**config.mk**
```make
export PLATFORM = asap7
export DESIGN_NAME = ac1_feed_flat
export DESIGN_NICKNAME = d
export VERILOG_FILES = /design/src/rtl/smac_pkg.sv /design/src/rtl/ac1_feed_if.sv /design/src/rtl/popcnt_tree.sv /design/src/rtl/ac1_feed.sv /design/src/flat_wrapper.sv
export SDC_FILE = /design/constraint.sdc
export NUM_CORES = 1
export LEC_CHECK = 0
export ABC_CLOCK_PERIOD_IN_PS = 800
export BUFFER_PORTS_ARGS = -buffer_cell BUFx2_ASAP7_75t_R
export CORE_MARGIN = 1
export CORE_UTILIZATION = 40
export CORNER = BC
export CTS_CLUSTER_SIZE = 40
export DETAILED_ROUTE_END_ITERATION = 10
export SLEW_MARGIN = 10
export SYNTH_ARGS = -nofsm -noshare
export SYNTH_HDL_FRONTEND = slang
export SYNTH_SLANG_ARGS = --single-unit
```
**constraint.sdc**
```tcl
# times in ps, capacitances in fF
create_clock -name clk -period 800 [get_ports clk]
set_input_delay 80 -clock clk [delete_from_list [all_inputs] [get_ports clk]]
set_output_delay 80 -clock clk [all_outputs]
set_load 1 [all_outputs]
```
**src/rtl/smac_pkg.sv**
```systemverilog
// Shared definitions for the serial-MAC datapath stages: default geometry,
// derived widths, the feeder FSM state type and a reference popcount.
package smac_pkg;

  localparam int M_LANES = 16;
  localparam int PA_BITS = 8;
  localparam int ACW     = $clog2(M_LANES) + 1;
  localparam int CNTW    = (PA_BITS > 1) ? $clog2(PA_BITS) : 1;

  typedef enum logic [0:0] {
    IDLE = 1'b0,
    RUN  = 1'b1
  } feed_state_e;

  // Count of set bits in one lane-wide bit-plane
  function automatic logic [ACW-1:0] popcount(input logic [M_LANES-1:0] v);
    logic [ACW-1:0] n;
    n = '0;
    for (int i = 0; i < M_LANES; i++) begin
      n = n + ACW'(v[i]);
    end
    return n;
  endfunction

endpackage

```
**src/rtl/ac1_feed_if.sv**
```systemverilog
// Operand handshake and AC1 link of the bit-serial feeder; master is the
// operand source plus AC1 feedback, slave is the feeder itself.
interface ac1_feed_if #(
  parameter int M  = 16,
  parameter int Pa = 8
);

  logic                   in_valid;
  logic                   in_ready;
  logic [M*Pa-1:0]        act;
  logic [M-1:0]           wgt;
  logic [$clog2(M)-1:0]   ac1_msb;
  logic [$clog2(M):0]     inr_ac1;
  logic                   w_and_s;
  logic                   cl_en;
  logic                   busy;
  logic                   done;

  modport master (
    output in_valid, act, wgt, ac1_msb,
    input  in_ready, inr_ac1, w_and_s, cl_en, busy, done
  );

  modport slave (
    input  in_valid, act, wgt, ac1_msb,
    output in_ready, inr_ac1, w_and_s, cl_en, busy, done
  );

endinterface

```
**src/rtl/popcnt_tree.sv**
```systemverilog
// Purely combinational N-input population count built as a balanced binary
// adder tree; inputs are zero-padded up to the next power of two.
module popcnt_tree #(
  parameter int N = 16,
  parameter int W = $clog2(N) + 1
) (
  input  logic [N-1:0] bits,
  output logic [W-1:0] count
);

  localparam int LV = (N > 1) ? $clog2(N) : 0;
  localparam int NP = 1 << LV;

  for (genvar lv = 0; lv <= LV; lv++) begin : g_lvl
    localparam int CNT = NP >> lv;
    logic [W-1:0] sum [CNT];
    for (genvar j = 0; j < CNT; j++) begin : g_node
      if (lv == 0) begin : g_leaf
        if (j < N) begin : g_in
          assign sum[j] = W'(bits[j]);
        end else begin : g_pad
          assign sum[j] = '0;
        end
      end else begin : g_add
        assign sum[j] = g_lvl[lv-1].sum[2*j] + g_lvl[lv-1].sum[2*j+1];
      end
    end
  end

  assign count = g_lvl[LV].sum[0];

endmodule

```
**src/rtl/ac1_feed.sv**
```systemverilog
// Bit-serial operand feeder: streams activation bit-slices LSB first, masks
// them with the weight plane, popcounts and folds in the AC1 feedback.
module ac1_feed
  import smac_pkg::*;
#(
  parameter int M  = M_LANES,
  parameter int Pa = PA_BITS
) (
  input  logic        clk,
  input  logic        rst_n,
  ac1_feed_if.slave   bus
);

  localparam int            SUM_W  = $clog2(M) + 1;
  localparam int            K_W    = (Pa > 1) ? $clog2(Pa) : 1;
  localparam logic [K_W-1:0] K_LAST = K_W'(Pa - 1);

  feed_state_e              state_r;
  logic [K_W-1:0]           k_r;
  logic [M-1:0][Pa-1:0]     act_r;
  logic [M-1:0]             wgt_r;
  logic                     w_and_s_r;
  logic                     cl_en_r;
  logic                     busy_r;
  logic                     done_r;

  logic                     last_s;
  logic [M-1:0]             slice_s;
  logic [SUM_W-1:0]         pop_s;
  logic [SUM_W-1:0]         inr_s;

  // In RUN the source is only offered a slot on the final slice.
  assign last_s       = (k_r == K_LAST);
  assign bus.in_ready = (state_r == IDLE) || last_s;

  // Current bit-slice of every lane, masked by its weight bit
  always_comb begin
    slice_s = '0;
    for (int i = 0; i < M; i++) begin
      slice_s[i] = act_r[i][k_r] & wgt_r[i];
    end
  end

  popcnt_tree #(
    .N (M),
    .W (SUM_W)
  ) u_popcnt (
    .bits  (slice_s),
    .count (pop_s)
  );

  // Partial sum toward AC1; the first slice loads instead of accumulating
  always_comb begin
    inr_s = '0;
    if (!busy_r) begin
      inr_s = '0;
    end else if (cl_en_r) begin
      inr_s = pop_s;
    end else begin
      inr_s = pop_s + SUM_W'(bus.ac1_msb);
    end
  end

  assign bus.inr_ac1 = inr_s;
  assign bus.w_and_s = w_and_s_r;
  assign bus.cl_en   = cl_en_r;
  assign bus.busy    = busy_r;
  assign bus.done    = done_r;

  // Transaction FSM, slice counter, operand capture and registered controls
  always_ff @(posedge clk or negedge rst_n) begin
    if (!rst_n) begin
      state_r   <= IDLE;
      k_r       <= '0;
      act_r     <= '0;
      wgt_r     <= '0;
      w_and_s_r <= 1'b0;
      cl_en_r   <= 1'b0;
      busy_r    <= 1'b0;
      done_r    <= 1'b0;
    end else begin
      case (state_r)
        IDLE: begin
          done_r <= 1'b0;
          k_r    <= '0;
          if (bus.in_valid) begin
            act_r     <= bus.act;
            wgt_r     <= bus.wgt;
            state_r   <= RUN;
            busy_r    <= 1'b1;
            w_and_s_r <= 1'b1;
            cl_en_r   <= 1'b1;
          end else begin
            busy_r    <= 1'b0;
            w_and_s_r <= 1'b0;
            cl_en_r   <= 1'b0;
          end
        end
        RUN: begin
          if (last_s) begin
            done_r <= 1'b1;
            k_r    <= '0;
            // Back-to-back: reload without leaving RUN so no idle slot appears.
            if (bus.in_valid) begin
              act_r   <= bus.act;
              wgt_r   <= bus.wgt;
              cl_en_r <= 1'b1;
            end else begin
              state_r   <= IDLE;
              busy_r    <= 1'b0;
              w_and_s_r <= 1'b0;
              cl_en_r   <= 1'b0;
            end
          end else begin
            done_r  <= 1'b0;
            k_r     <= k_r + K_W'(1);
            cl_en_r <= 1'b0;
          end
        end
        default: begin
          state_r   <= IDLE;
          k_r       <= '0;
          w_and_s_r <= 1'b0;
          cl_en_r   <= 1'b0;
          busy_r    <= 1'b0;
          done_r    <= 1'b0;
        end
      endcase
    end
  end

endmodule

```
**src/flat_wrapper.sv**
```systemverilog
// flat-port wrapper written by rule: the top's interface ports become plain ports
module ac1_feed_flat import smac_pkg::*;
#(
  parameter int M  = M_LANES,
  parameter int Pa = PA_BITS
)
  (clk, rst_n, bus_in_valid, bus_act, bus_wgt, bus_ac1_msb, bus_in_ready, bus_inr_ac1, bus_w_and_s, bus_cl_en, bus_busy, bus_done);
  ac1_feed_if #(.M(M), .Pa(Pa)) bus_i ();
  input  logic clk;
  input  logic rst_n;
  input wire logic [$bits(bus_i.in_valid)-1:0] bus_in_valid;
  input wire logic [$bits(bus_i.act)-1:0] bus_act;
  input wire logic [$bits(bus_i.wgt)-1:0] bus_wgt;
  input wire logic [$bits(bus_i.ac1_msb)-1:0] bus_ac1_msb;
  output wire logic [$bits(bus_i.in_ready)-1:0] bus_in_ready;
  output wire logic [$bits(bus_i.inr_ac1)-1:0] bus_inr_ac1;
  output wire logic [$bits(bus_i.w_and_s)-1:0] bus_w_and_s;
  output wire logic [$bits(bus_i.cl_en)-1:0] bus_cl_en;
  output wire logic [$bits(bus_i.busy)-1:0] bus_busy;
  output wire logic [$bits(bus_i.done)-1:0] bus_done;
  assign bus_i.in_valid = bus_in_valid;
  assign bus_i.act = bus_act;
  assign bus_i.wgt = bus_wgt;
  assign bus_i.ac1_msb = bus_ac1_msb;
  assign bus_in_ready = bus_i.in_ready;
  assign bus_inr_ac1 = bus_i.inr_ac1;
  assign bus_w_and_s = bus_i.w_and_s;
  assign bus_cl_en = bus_i.cl_en;
  assign bus_busy = bus_i.busy;
  assign bus_done = bus_i.done;
  ac1_feed #(.M(M), .Pa(Pa)) u_core (.clk(clk), .rst_n(rst_n), .bus(bus_i));
endmodule
```
==> summary.md <==
| Metric | Value |
|---|---|
| Drt total wl | `2870 um` |
| Dpl hpwl | `2020 um` |
| Routed Antenna Nets | `0` |
| Async S/R FF share, synth | `100%` |
| Port Buffers | `160` |
| Num CTS Buffers | `17` |
| Sequential-to-total area share from yosys stat | `47.4%` |
| Tcrit/Tclk final | `99.8%` |
| Initial Util | `40.3%` |
| Syn avg cell area | `0.139 um2` |
| Reg clk slew, reported paths | `15 ps` |
| Worst Path Arrival | `718 ps` |
| Cell Rows | `64` |
| Area leader, netlist | `DFFASRHQNx1` |
| Top cell type's share of synthesized area | `47.4%` |
| Area of the multi-input gates | `55.1 um2` |
| Overflow left after global routing | `0` |
| Top post-synthesis cells by area | `DFFASRHQNx1, AO21x1, NOR2x1` |
| Clock buffer depth | `2` |
| Share of cells above drive strength 1 | `29.0%` |
| Worst Hold Class | `primary input to flip-flop` |
| Worst Tran Pin Value | `216 ps` |
| Crit. End Element | `output pin` |
| Setup Skew | `4.82 ps` |
| Layout net count | `1334` |
| Tmin final | `798 ps` |
| Routed vias/inst | `6.76` |
| Req. time, crit path | `720 ps` |
| Clock Sinks | `151` |
| Clock latency on the worst-skew pair | `64 ps` |
| YS warnings | `1` |
| Vias | `8872` |
| Worst-path fanout max | `6` |
| Max Fclk | `1250 MHz` |
| First-pass detailed-route iteration total | `4` |
| Synth Cell Area | `121 um2` |
| Max cap viols | `0` |
| Clk root buf | `BUFx4` |
| DRC errors left | `0` |
| Final setup viols | `0` |
| Die H | `19.4 um` |
| Register bit count reported by yosys | `151` |
| Fin Hold WS | `26.8 ps` |
| Syn-to-layout area delta | `22.9%` |
| CP startpoint kind | `flip-flop` |
| Ant. Diodes | `0` |
| Status | `complete, no violations` |
| Flop2flop setup slack | `369 ps` |
| First-pass GRT wire length | `4400 um` |
| RSZ-0062 raised after global routing | `yes` |
| Die width | `19.4 um` |
| Prevailing post-synth register cell | `DFFASRHQNx1` |
| Vias in the first global route | `8265` |
| Core Region | `300 um2` |
| Reg area | `57.2 um2` |
| TritonCTS clock tree | `built` |
| Cell area after layout | `148 um2` |
| Initial DRC Count | `313` |
| Final Max Slew Viols | `0` |
| Fillers | `1641` |
| Slew margin rel. | `32.5%` |
| Routability congestion estimate | `0.550` |
| # IOs | `161` |
| Hold Violations, Final | `0` |
| Synthesized instance count | `865` |
| Yosys cell types | `34` |
| Class of the most critical setup path | `flip-flop to output pin` |
| DP Area | `140 um2` |
| Wire per inst | `2.19 um` |
| H-tree levels | `4` |
| Largest net degree at the start of global routing | `99` |
| Die area | `375 um2` |
| GRT Util Overall | `9.48%` |
[cells in the final DEF (no fill, tap or decap), types with 6 or more instances in the layout]
cell	instances
AND2x2	27
AND3x1	64
AND4x1	6
AO21x1	181
AOI221x1	7
BUFx10	17
BUFx2	159
BUFx3	30
DFFASRHQNx1	151
FAx1	11
INVx1	86
INVx4	7
NAND2x1	52
NOR2x1	94
OA211x2	55
OA21x2	9
OR3x1	23
TIEHIx1	151
[repair_timing]
action / CTS / global route
pin swaps: 10 / 18
gates cloned: 3 / 0
setup buffers: 14 / 6
resized for setup: 20 / 5
setup endpoints to repair: 3 / 2
hold buffers: 0 / 0
[worst max-delay path, cell delays in order (launching register included)]
cell,delay (ps)
DFFASRHQNx1,42
BUFx6f,18
BUFx12f,14
NAND2x1,6
OA211x2,27
OR3x1,20
OA211x2,30
FAx1,38
INVx1,14
AND3x2,24
XOR2x2,28
FAx1,41
XNOR2x2,33
FAx1,41
BUFx3,21
FAx1,16
XOR2x2,30
AO21x2,23
NAND3x1,15
AND4x1,28
NOR2x1,15
FAx1,21
XNOR2x2,28
NAND2x1,7
OR4x1,30
AND4x1,16
OA21x2,16
BUFx3,12
[path summary, 6_finish.rpt]
check	from	endpoint	cells past startpoint
max in group asynchronous	rst_n	u_core.act_r[91]$_DFFE_PN0P_	3
min reg2reg	u_core.state_r$_DFF_PN0_	u_core.bus.done$_DFF_PN0_	1
min in group asynchronous	rst_n	u_core.act_r[45]$_DFFE_PN0P_	1
max reg2reg	u_core.k_r[0]$_DFF_PN0_	u_core.act_r[58]$_DFFE_PN0P_	11
min	bus_act[29]	u_core.act_r[29]$_DFFE_PN0P_	2
max	u_core.k_r[0]$_DFF_PN0_	bus_inr_ac1[3]	27
[sequential cells by signal, summed over array words and instances (netlist names)]
signal              count
u_core.act_r          128
u_core.wgt_r           16
u_core.k_r              3
u_core.bus.cl_en        1
u_core.bus.done         1
u_core.bus.w_and_s      1
u_core.state_r          1
[stage by stage]
stage               TNS, ps  instances  worst slack [ps]  utilization, %
global placement          0       1257              27.5            46.7
floorplan                 0       1015             0.196               -
finish                    0       1313              1.53            49.5
CTS                       0       1306             0.187            49.1
global route          -25.6       1313             -25.6            49.5
detailed placement        0       1257              16.6            46.7
[synth_stat cells, types with 2 or more instances]
cell type / count
AO221x1: 2
INVx1: 89
XOR2x2: 3
AND4x1: 6
NOR2x1: 94
FAx1: 11
BUFx3: 2
AOI221x1: 7
OA21x2: 9
DFFASRHQNx1: 151
XNOR2x2: 4
OA211x2: 55
AND3x1: 65
OR3x1: 23
NAND2x1: 54
AO21x1: 182
NAND3x1: 3
AOI21x1: 2
AOI22x1: 4
AND2x2: 27
BUFx2: 59
[cell type report]
class / count / share of cell area [%]
Inverter: 89 / 2.69
Tie cell: 151 / 4.46
Timing Repair Buffer: 200 / 11.0
Clock inverter: 12 / 0.875
Tap cell: 128 / 2.52
Sequential cell: 151 / 38.6
Multi-Input combinational cell: 562 / 37.2
Clock buffer: 20 / 2.64
[metal layers]
metal	up-vias	global-route usage, %	wire [um]	share of wire [%]
M1	3355	-	-	-
M2	4860	23.6	1160	40
M3	544	17.8	1330	46
M4	113	2.36	262	9.1
M5	0	2.93	115	4.0
M6	0	0	0	0
M7	-	0	0	0
[logic make-up (layout without fill, tap and decap cells)]
group	Yosys count	count (layout)	synth area share (%)
AOI/OAI and AO/OA	268	268	22.3
xor gates and xnor gates	7	7	0.931
adders and majority gates	12	12	1.97
buffers and inverters	151	321	7.06
DFF	151	151	47.4
other	1	151	0.0363
and+or+nand+nor	275	275	20.2
Power is not shown: default switching activity piles up to over one toggle a cycle in this logic, so the estimate is an artifact.
